## config.mk

```make
export PLATFORM = asap7
export DESIGN_NAME = load_store_unit
export DESIGN_NICKNAME = d
export VERILOG_FILES = /design/src/rtl/load_store_unit.sv
export SDC_FILE = /design/constraint.sdc
export NUM_CORES = 1
export LEC_CHECK = 0
export BUFFER_PORTS_ARGS = -buffer_cell BUFx3_ASAP7_75t_R
export CORE_MARGIN = 1
export CORE_UTILIZATION = 40
export CORNER = WC
export DETAILED_ROUTE_END_ITERATION = 10
export PLACE_DENSITY = 0.66
export SYNTH_ARGS = -nofsm -noshare
export SYNTH_HDL_FRONTEND = slang
export SYNTH_SLANG_ARGS = --single-unit
```

## constraint.sdc

```tcl
# times in ps, capacitances in fF
create_clock -name clk -period 705 [get_ports clk]
set_input_delay 105.75 -clock clk [delete_from_list [all_inputs] [get_ports clk]]
set_output_delay 105.75 -clock clk [all_outputs]
set_load 1 [all_outputs]
```

## src/rtl/load_store_unit.sv

```systemverilog
// Load/store unit: one memory op at a time, registered bus request, byte/half extract and extend.
// Optional macro LSU_MISALIGN_TRAP_EN turns misaligned half/word accesses into error responses.
`timescale 1ns/1ps
module load_store_unit #(
   parameter int XLEN = 32
) (
   input  logic            clk,
   input  logic            rst_n,
   input  logic            req_valid,
   output logic            req_ready,
   input  logic            req_load,
   input  logic            req_store,
   input  logic [2:0]      req_funct3,
   input  logic [XLEN-1:0] req_addr,
   input  logic [XLEN-1:0] req_wdata,
   output logic            mem_req,
   output logic            mem_we,
   output logic [XLEN-1:0] mem_addr,
   output logic [3:0]      mem_be,
   output logic [XLEN-1:0] mem_wdata,
   input  logic            mem_ack,
   input  logic [XLEN-1:0] mem_rdata,
   output logic            resp_valid,
   output logic [XLEN-1:0] resp_data,
   output logic            resp_err
);

   typedef enum logic [1:0] {IDLE, BUS, RESP} state_t;

   localparam logic [2:0] LOAD_BYTE          = 3'b000;
   localparam logic [2:0] LOAD_HALF          = 3'b001;
   localparam logic [2:0] LOAD_WORD          = 3'b010;
   localparam logic [2:0] LOAD_BYTE_UNSIGNED = 3'b100;
   localparam logic [2:0] LOAD_HALF_UNSIGNED = 3'b101;

   state_t          state_q, state_d;
   logic            mem_req_q, mem_req_d;
   logic            mem_we_q, mem_we_d;
   logic [XLEN-1:0] mem_addr_q, mem_addr_d;
   logic [3:0]      mem_be_q, mem_be_d;
   logic [XLEN-1:0] mem_wdata_q, mem_wdata_d;
   logic            resp_valid_q, resp_valid_d;
   logic [XLEN-1:0] resp_data_q, resp_data_d;
   logic            resp_err_q, resp_err_d;
   logic [2:0]      ld_funct3_q, ld_funct3_d;
   logic [1:0]      ld_off_q, ld_off_d;

   logic            load_bad, store_bad, misalign, illegal;
   logic [1:0]      eff_off;

   function automatic logic [XLEN-1:0] load_ext(input logic [2:0] f3, input logic [1:0] off,
                                                input logic [XLEN-1:0] word);
      logic [XLEN-1:0] sh;
      sh = word >> {off, 3'b000};
      case (f3)
         LOAD_BYTE:          return {{24{sh[7]}}, sh[7:0]};
         LOAD_HALF:          return {{16{sh[15]}}, sh[15:0]};
         LOAD_BYTE_UNSIGNED: return {24'h0, sh[7:0]};
         LOAD_HALF_UNSIGNED: return {16'h0, sh[15:0]};
         default:            return word;
      endcase
   endfunction

   always_comb begin
      load_bad  = (req_funct3 == 3'b011) || (req_funct3 == 3'b110) || (req_funct3 == 3'b111);
      store_bad = (req_funct3 >= 3'b011);
`ifdef LSU_MISALIGN_TRAP_EN
      misalign  = ((req_funct3[1:0] == 2'b01) && req_addr[0]) ||
                  ((req_funct3[1:0] == 2'b10) && (req_addr[1:0] != 2'b00));
`else
      misalign  = 1'b0;
`endif
      illegal   = (req_load == req_store) || (req_load ? load_bad : store_bad) || misalign;

      // Halfword/word offsets snap to natural alignment when misalignment is not trapped.
      case (req_funct3[1:0])
         2'b00:   eff_off = req_addr[1:0];
         2'b01:   eff_off = {req_addr[1], 1'b0};
         default: eff_off = 2'b00;
      endcase

      state_d      = state_q;
      mem_req_d    = mem_req_q;
      mem_we_d     = mem_we_q;
      mem_addr_d   = mem_addr_q;
      mem_be_d     = mem_be_q;
      mem_wdata_d  = mem_wdata_q;
      resp_valid_d = 1'b0;
      resp_data_d  = resp_data_q;
      resp_err_d   = resp_err_q;
      ld_funct3_d  = ld_funct3_q;
      ld_off_d     = ld_off_q;

      case (state_q)
         IDLE: begin
            if (req_valid) begin
               if (illegal) begin
                  state_d      = RESP;
                  resp_valid_d = 1'b1;
                  resp_err_d   = 1'b1;
                  resp_data_d  = '0;
               end else begin
                  state_d     = BUS;
                  mem_req_d   = 1'b1;
                  mem_we_d    = req_store;
                  mem_addr_d  = {req_addr[XLEN-1:2], 2'b00};
                  ld_funct3_d = req_funct3;
                  ld_off_d    = eff_off;
                  mem_be_d    = 4'b0000;
                  mem_wdata_d = '0;
                  if (req_store) begin
                     case (req_funct3[1:0])
                        2'b00: begin
                           mem_be_d    = 4'b0001 << eff_off;
                           mem_wdata_d = {4{req_wdata[7:0]}};
                        end
                        2'b01: begin
                           mem_be_d    = 4'b0011 << eff_off;
                           mem_wdata_d = {2{req_wdata[15:0]}};
                        end
                        default: begin
                           mem_be_d    = 4'b1111;
                           mem_wdata_d = req_wdata;
                        end
                     endcase
                  end
               end
            end
         end
         BUS: begin
            if (mem_ack) begin
               state_d      = RESP;
               mem_req_d    = 1'b0;
               resp_valid_d = 1'b1;
               resp_err_d   = 1'b0;
               resp_data_d  = mem_we_q ? '0 : load_ext(ld_funct3_q, ld_off_q, mem_rdata);
            end
         end
         default: state_d = IDLE;
      endcase
   end

   always_ff @(posedge clk or negedge rst_n) begin
      if (!rst_n) begin
         state_q      <= IDLE;
         mem_req_q    <= 1'b0;
         mem_we_q     <= 1'b0;
         mem_addr_q   <= '0;
         mem_be_q     <= 4'b0000;
         mem_wdata_q  <= '0;
         resp_valid_q <= 1'b0;
         resp_data_q  <= '0;
         resp_err_q   <= 1'b0;
         ld_funct3_q  <= 3'b000;
         ld_off_q     <= 2'b00;
      end else begin
         state_q      <= state_d;
         mem_req_q    <= mem_req_d;
         mem_we_q     <= mem_we_d;
         mem_addr_q   <= mem_addr_d;
         mem_be_q     <= mem_be_d;
         mem_wdata_q  <= mem_wdata_d;
         resp_valid_q <= resp_valid_d;
         resp_data_q  <= resp_data_d;
         resp_err_q   <= resp_err_d;
         ld_funct3_q  <= ld_funct3_d;
         ld_off_q     <= ld_off_d;
      end
   end

   assign req_ready  = (state_q == IDLE);
   assign mem_req    = mem_req_q;
   assign mem_we     = mem_we_q;
   assign mem_addr   = mem_addr_q;
   assign mem_be     = mem_be_q;
   assign mem_wdata  = mem_wdata_q;
   assign resp_valid = resp_valid_q;
   assign resp_data  = resp_data_q;
   assign resp_err   = resp_err_q;

endmodule

```

==> results.yml, run 1 <==
sta:
  worst_pin_slew_ps: 244.1
  clock_skew_ps: 7.690
  finalCritPeriodShare_pct: 70.33
  hold_viol_final: 0
  slew_headroom_pct: 23.73
  finalSetupTns_ps: 0
  slew_viol_final: 0
  max_freq_mhz: 2017
  setup_viol: 0
  layout_min_cycle_time_ps: 495.8
  rsz0062_at_grt: "no"
yosys:
  synth.distinct_cells: 34
  yosys.cell_count.top_type: "INVx1"
  seq_area_frac_synth_pct: 48.69
  synth_cells: 623
  synth_area_per_cell_um2: 0.1362
  yosys_warnings: 1
  synthTopCellsByCount: "127 x INVx1, 109 x DFFASRHQNx1, 93 x AO21x1"
  ys_ff_latch: 109
  syn_area_um2: 84.86
  async_flop_share_pct: 100.0
  yosys.area.top_type: "DFFASRHQNx1"
  synth_flop_cell: "DFFASRHQNx1"
  synth_top_area_share_pct: 48.69
  synth.area.top_cells: "DFFASRHQNx1 49%, AO21x1 9.6%, INVx1 6.5%, BUFx2 5.1%, AND3x1 4.5%"
clocking:
  cts_sinks: 109
  cts.repair.resized: 0
  root_buffer: "BUFx4"
  clk_path_buf_depth: 2
  numCtsBuffers: 9
  cts-hold-fix-buffers: 0
  cts_tree: "done"
  post-cts-setup-buffer-count: 0
  clk_latency_ps: 101
  htree_levels: 3
  path_clk_slew_ps: 52
power:
  finalPower_mw: 0.4778
  p_leak_nw: 1116
  irDropWorstVdd_mv: 1.314
  power.density_mw_per_mm2: 4416
route:
  drt-total-wl_um: 2128
  drt-vias-per-instance: 6.790
  drcViolationCount: 0
  wl_per_cell_um: 2.132
  dr.pass1.iters: 4
  vias: 6776
  drt_first_iter_violations: 169
  ant_nets: 0
die:
  dieArea_um2: 274.4
  core_um2: 207.9
  fp.dieH_um: 16.56
  core.rowCount: 53
  start_util_pct: 40.82
  io_pins: 210
  die_w_um: 16.56
layout:
  fill_cells: 1221
  drive_above_1_share_pct: 35.31
  insertedDiodeCount: 0
  final_nets: 992
  areaGrowthSynthToFinish_pct: 27.53
  design_area_um2: 108.2
place:
  portBuffers: 207
  routabilityCongestion: 0.5691
  dp_hpwl_um: 1578
  dpl-instance-area_um2: 106.0
critical_path:
  required_ps: 777
  cp-end-kind: "flop"
  timing.rr.start: "state_q[0]"
  critPathLaunch: "state_q[0]"
  reg2reg_slack_ps: 209
  arrival_ps: 568
  critPathLaunchType: "flop"
  reg2reg_depth: 4
  crit_fanout: 42
  r2r-end: "mem_wdata[2]"
  crit_type: "reg -> reg"
grt:
  grt_pass1_wl_um: 3265
  grt_max_degree: 69
  grt_pass1_vias: 5984
  grtUsageTotal_pct: 9.190
  overflow: 0
flow_run:
  maxCapViolCount: 0
min_path:
  hold_class: "in -> async"
run_status:
  outcome: "complete, no violations"
sequential cells by signal, indices dropped and copies added (netlist names):
name         cells
ld_off_q         2
resp_err         1
ld_funct3_q      3
mem_wdata       32
mem_we           1
mem_req          1
state_q          2
mem_addr        30
mem_be           4
resp_valid       1
resp_data       32
placed cells by master, fill, tap and decap left out, types with 3 or more instances in the layout:
master       count
BUFx3          206
INVx1          127
DFFASRHQNx1    109
TIEHIx1        109
AO21x1          93
AND3x1          44
AND2x2          33
AO32x1          30
AO22x1          18
OR2x2           15
AO221x1         13
NAND2x1         12
OA211x2         11
AO221x2         10
BUFx4            9
OAI22x1          8
BUFx2            7
OA21x2           5
AND4x1           4
OAI21x1          3
INVx5            3
cells by family after synthesis:
| family | count (synthesis) | synth area share (%) |
|---|---|---|
| AO/OA/AOI/OAI | 197 | 25.62 |
| XOR/XNOR | 1 | 0.1890 |
| buffers and inverters | 199 | 13.06 |
| flip-flops | 109 | 48.69 |
| other | 2 | 0.1031 |
| AND/OR/NAND/NOR | 115 | 12.34 |
worst max-delay path, cell delays in order (launching register included):
cell,delay [ps]
DFFASRHQNx1,118
BUFx2,116
NAND2x2,49
BUFx2,97
AO22x1,71
worst max-delay path by stage:
stage          cells after the start  slack (ps)            end
3_5_place_dp                       6         173      mem_be[0]
6_report                           4         209   mem_wdata[2]
4_1_cts                            4         218   mem_wdata[2]
2_1_floorplan                      7         301  resp_data[27]
3_3_place_gp                       6         177      mem_be[0]
5_1_grt                            4         193   mem_wdata[2]
layer usage:
metal	wire length, um	share of wire, %	vias to the layer above	track usage (%)
M6	0	0	0	0
M3	973	46	471	16.88
M7	0	0	-	0
M5	101	4.7	0	3.219
M4	233	11	126	3.784
M1	-	-	2489	-
M2	820	39	3690	21.55
cell type report:
type | count | area (um^2) | area share (%)
flip-flops and latches | 109 | 41.32 | 38.18
multi-input cells | 313 | 32.37 | 29.91
repair buffers | 215 | 18.76 | 17.34
inverters | 128 | 5.613 | 5.187
tie cells | 111 | 4.855 | 4.487
well taps | 106 | 3.091 | 2.856
clock buffers | 10 | 1.123 | 1.037
clock inverters | 6 | 1.079 | 0.9970
per-stage QoR:
step / setup WS [ps] / hold slack (ps) / utilization (%) / std cells
6_report: 209.2 / 24.58 / 52.06 / 998
5_1_grt: 193.0 / 21.90 / 52.06 / 998
4_1_cts: 218.2 / 25.20 / 52.06 / 998
3_5_place_dp: 172.6 / 84.07 / 51.00 / 982
3_3_place_gp: 177.0 / 82.91 / 51.00 / 982
2_1_floorplan: 301.1 / 77.50 / - / 732
report_power, final:
part / switching (mW) / internal [mW] / total, mW
registers: 0.0174 / 0.171 / 0.189
logic: 0.0940 / 0.113 / 0.208
clock network: 0.0531 / 0.0280 / 0.0811
total: 0.164 / 0.312 / 0.478
No activity file was read; power rests on OpenSTA's default activity.
==> run 2: changes to the inputs <==
--- a/config.mk
+++ b/config.mk
@@ -5,6 +5,7 @@
 export SDC_FILE = /design/constraint.sdc
 export NUM_CORES = 1
 export LEC_CHECK = 0
+export ABC_AREA = 1
 export BUFFER_PORTS_ARGS = -buffer_cell BUFx3_ASAP7_75t_R
 export CORE_MARGIN = 1
 export CORE_UTILIZATION = 40
==> constraint.sdc (replaced) <==
# times in ps, capacitances in fF
create_clock -name clk -period 450 [get_ports clk]
set_input_delay 67.5 -clock clk [delete_from_list [all_inputs] [get_ports clk]]
set_output_delay 67.5 -clock clk [all_outputs]
set_load 1 [all_outputs]
==> run 2 against run 1 <==
  * Sequential cell count stayed put
  * Die area is 22% higher
  * Global-route usage is 0.097 points lower
  * Utilization is 1.3 points higher
  * Sequential power is 38% higher
  * Synthesized area is 25% higher
  * Via count is 21% higher
  * Critical endpoint is now resp_data[29]
  * Largest cell class is now multi-input gates
  * Highest routed layer unchanged
==> results.yml, run 2 <==
clocking:
  post-cts-setup-buffer-count: 0
  cts_sinks: 109
  cts-hold-fix-buffers: 64
  cts.repair.resized: 0
  path_clk_slew_ps: 57
  numCtsBuffers: 9
  clk_latency_ps: 103
  cts_tree: "done"
  root_buffer: "BUFx4"
  clk_path_buf_depth: 2
  htree_levels: 3
sta:
  layout_min_cycle_time_ps: 424.8
  finalSetupTns_ps: 0
  rsz0062_at_grt: "no"
  clock_skew_ps: 8.123
  max_freq_mhz: 2354
  slew_viol_final: 0
  hold_viol_final: 0
  worst_pin_slew_ps: 256.5
  setup_viol: 0
  finalCritPeriodShare_pct: 94.40
  slew_headroom_pct: 19.83
  fin_ws_ps: 25.19
critical_path:
  crit_type: "reg -> reg"
  reg2reg_depth: 8
  crit_chain: "INVx2 > NAND2x1 > AOI21x1 > INVx2 > AOI21x1 > NAND2x2 > BUFx6f > OAI21x1"
  reg2reg_slack_ps: 25
  critical-path-max-stage-delay_ps: 132
  required_ps: 525
  timing.rr.start: "state_q[0]"
  critPathLaunchType: "flop"
  slowest_stage: "DFFASRHQNx1"
  arrival_ps: 500
  r2r-end: "resp_data[29]"
  cp-end-kind: "flop"
  critPathLaunch: "state_q[0]"
  crit_fanout: 13
power:
  irDropWorstVdd_mv: 2.041
  finalPower_mw: 0.8137
  power.density_mw_per_mm2: 5910
  p_leak_nw: 1463
die:
  core.rowCount: 59
  dieArea_um2: 333.4
  io_pins: 210
  die_w_um: 18.26
  core_um2: 258.1
  start_util_pct: 40.98
  fp.dieH_um: 18.26
route:
  drt-total-wl_um: 2499
  vias: 8232
  drt-vias-per-instance: 6.279
  drt_first_iter_violations: 107
  ant_nets: 0
  wl_per_cell_um: 1.906
  drcViolationCount: 0
  dr.pass1.iters: 4
run_status:
  outcome: "complete, no violations"
min_path:
  hold_class: "in -> async"
yosys:
  async_flop_share_pct: 100.0
  yosys_warnings: 1
  seq_area_frac_synth_pct: 39.07
  synth_flop_cell: "DFFASRHQNx1"
  ys_ff_latch: 109
  synth_cells: 810
  synthTopCellsByCount: "199 x OAI21x1, 167 x INVx1, 109 x DFFASRHQNx1"
  yosys.cell_count.top_type: "OAI21x1"
  yosys.area.top_type: "DFFASRHQNx1"
  syn_area_um2: 105.8
  synth_area_per_cell_um2: 0.1306
  synth.area.top_cells: "DFFASRHQNx1 39%, OAI21x1 22%, NAND2x1 7.4%, INVx1 6.9%, NOR3x1 3.6%"
  synth_top_area_share_pct: 39.07
  synth.distinct_cells: 27
grt:
  grt_max_degree: 48
  grt_pass1_vias: 7736
  grtUsageTotal_pct: 9.093
  overflow: 0
  grt_pass1_wl_um: 3978
place:
  dpl-instance-area_um2: 129.2
  dp_slack_ps: 33.32
  portBuffers: 207
  routabilityCongestion: 0.5588
  dp_hpwl_um: 1894
layout:
  insertedDiodeCount: 0
  final_common_cell: "BUFx3"
  post-route-util_pct: 53.35
  design_area_um2: 137.7
  final_cell_mix: "210 x BUFx3, 199 x OAI21x1, 167 x INVx1"
  drive_above_1_share_pct: 31.85
  final_nets: 1293
  areaGrowthSynthToFinish_pct: 30.18
flow_run:
  maxCapViolCount: 0
run 2: cell count changes after synthesis, sizes merged, moves of 23 or more:
cell and change:
NOR2 +32, INV +46, AO21 -56, NOR3 +24
AND3 -34, OAI21 +196, AO32 -30, NAND2 +80
AO221 -23
run 2: where the power goes:
part / switching, mW / internal (mW)
Clock: 0.0962 / 0.0429
Sequential: 0.0166 / 0.243
Combinational: 0.232 / 0.181
run 2: area by class of cell:
cell class | count | area (um^2)
flip-flops and latches | 109 | 41.32
tie cells | 111 | 4.855
clock buffers | 9 | 0.9185
well taps | 118 | 3.441
multi-input cells | 468 | 49.97
fillers | 1390 | 120.4
repair buffers | 315 | 27.18
clock inverters | 7 | 2.202
inverters | 174 | 7.800
run 2: worst max-delay path: cells and delay by family (launching register included):
family	cells	cell delay, ps
flip-flops	1	132
AND/OR/NAND/NOR	2	60
buffers and inverters	3	103
AO/OA/AOI/OAI	3	92
run 2: kinds of logic (layout without fill, tap and decap cells):
group / after synthesis / after routing / synth area share (%)
flops: 109 / 109 / 39.07
other cells: 2 / 111 / 0.08271
buf+inv: 231 / 505 / 13.61
compound gates: 269 / 269 / 28.59
simple gates: 199 / 199 / 18.65
run 2: how the worst max path moves through the flow:
stage	end	slack [ps]	cells past startpoint
2_1_floorplan	resp_data[22]	54	9
3_3_place_gp	resp_data[29]	45	8
3_5_place_dp	resp_data[25]	33	8
4_1_cts	resp_data[25]	23	8
5_1_grt	resp_data[23]	4	8
6_report	resp_data[29]	25	8
run 2: stage by stage:
| stage | hold WS, ps | instances |
|---|---|---|
| 2_1_floorplan | 39.25 | 919 |
| 4_1_cts | 0.05561 | 1302 |
| 3_3_place_gp | 95.09 | 1222 |
| 6_report | 4.879 | 1311 |
| 3_5_place_dp | 95.21 | 1222 |
| 5_1_grt | 0.6381 | 1311 |
run 2: metal layers:
metal	share of wire, %	up-vias	routed length [um]	global-route usage (%)
M1	-	3163	-	-
M5	3.3	0	83	2.249
M2	38	4431	958	21.07
M7	0	-	0	0
M4	10	109	258	3.446
M3	48	529	1199	17.80
M6	0	0	0	0
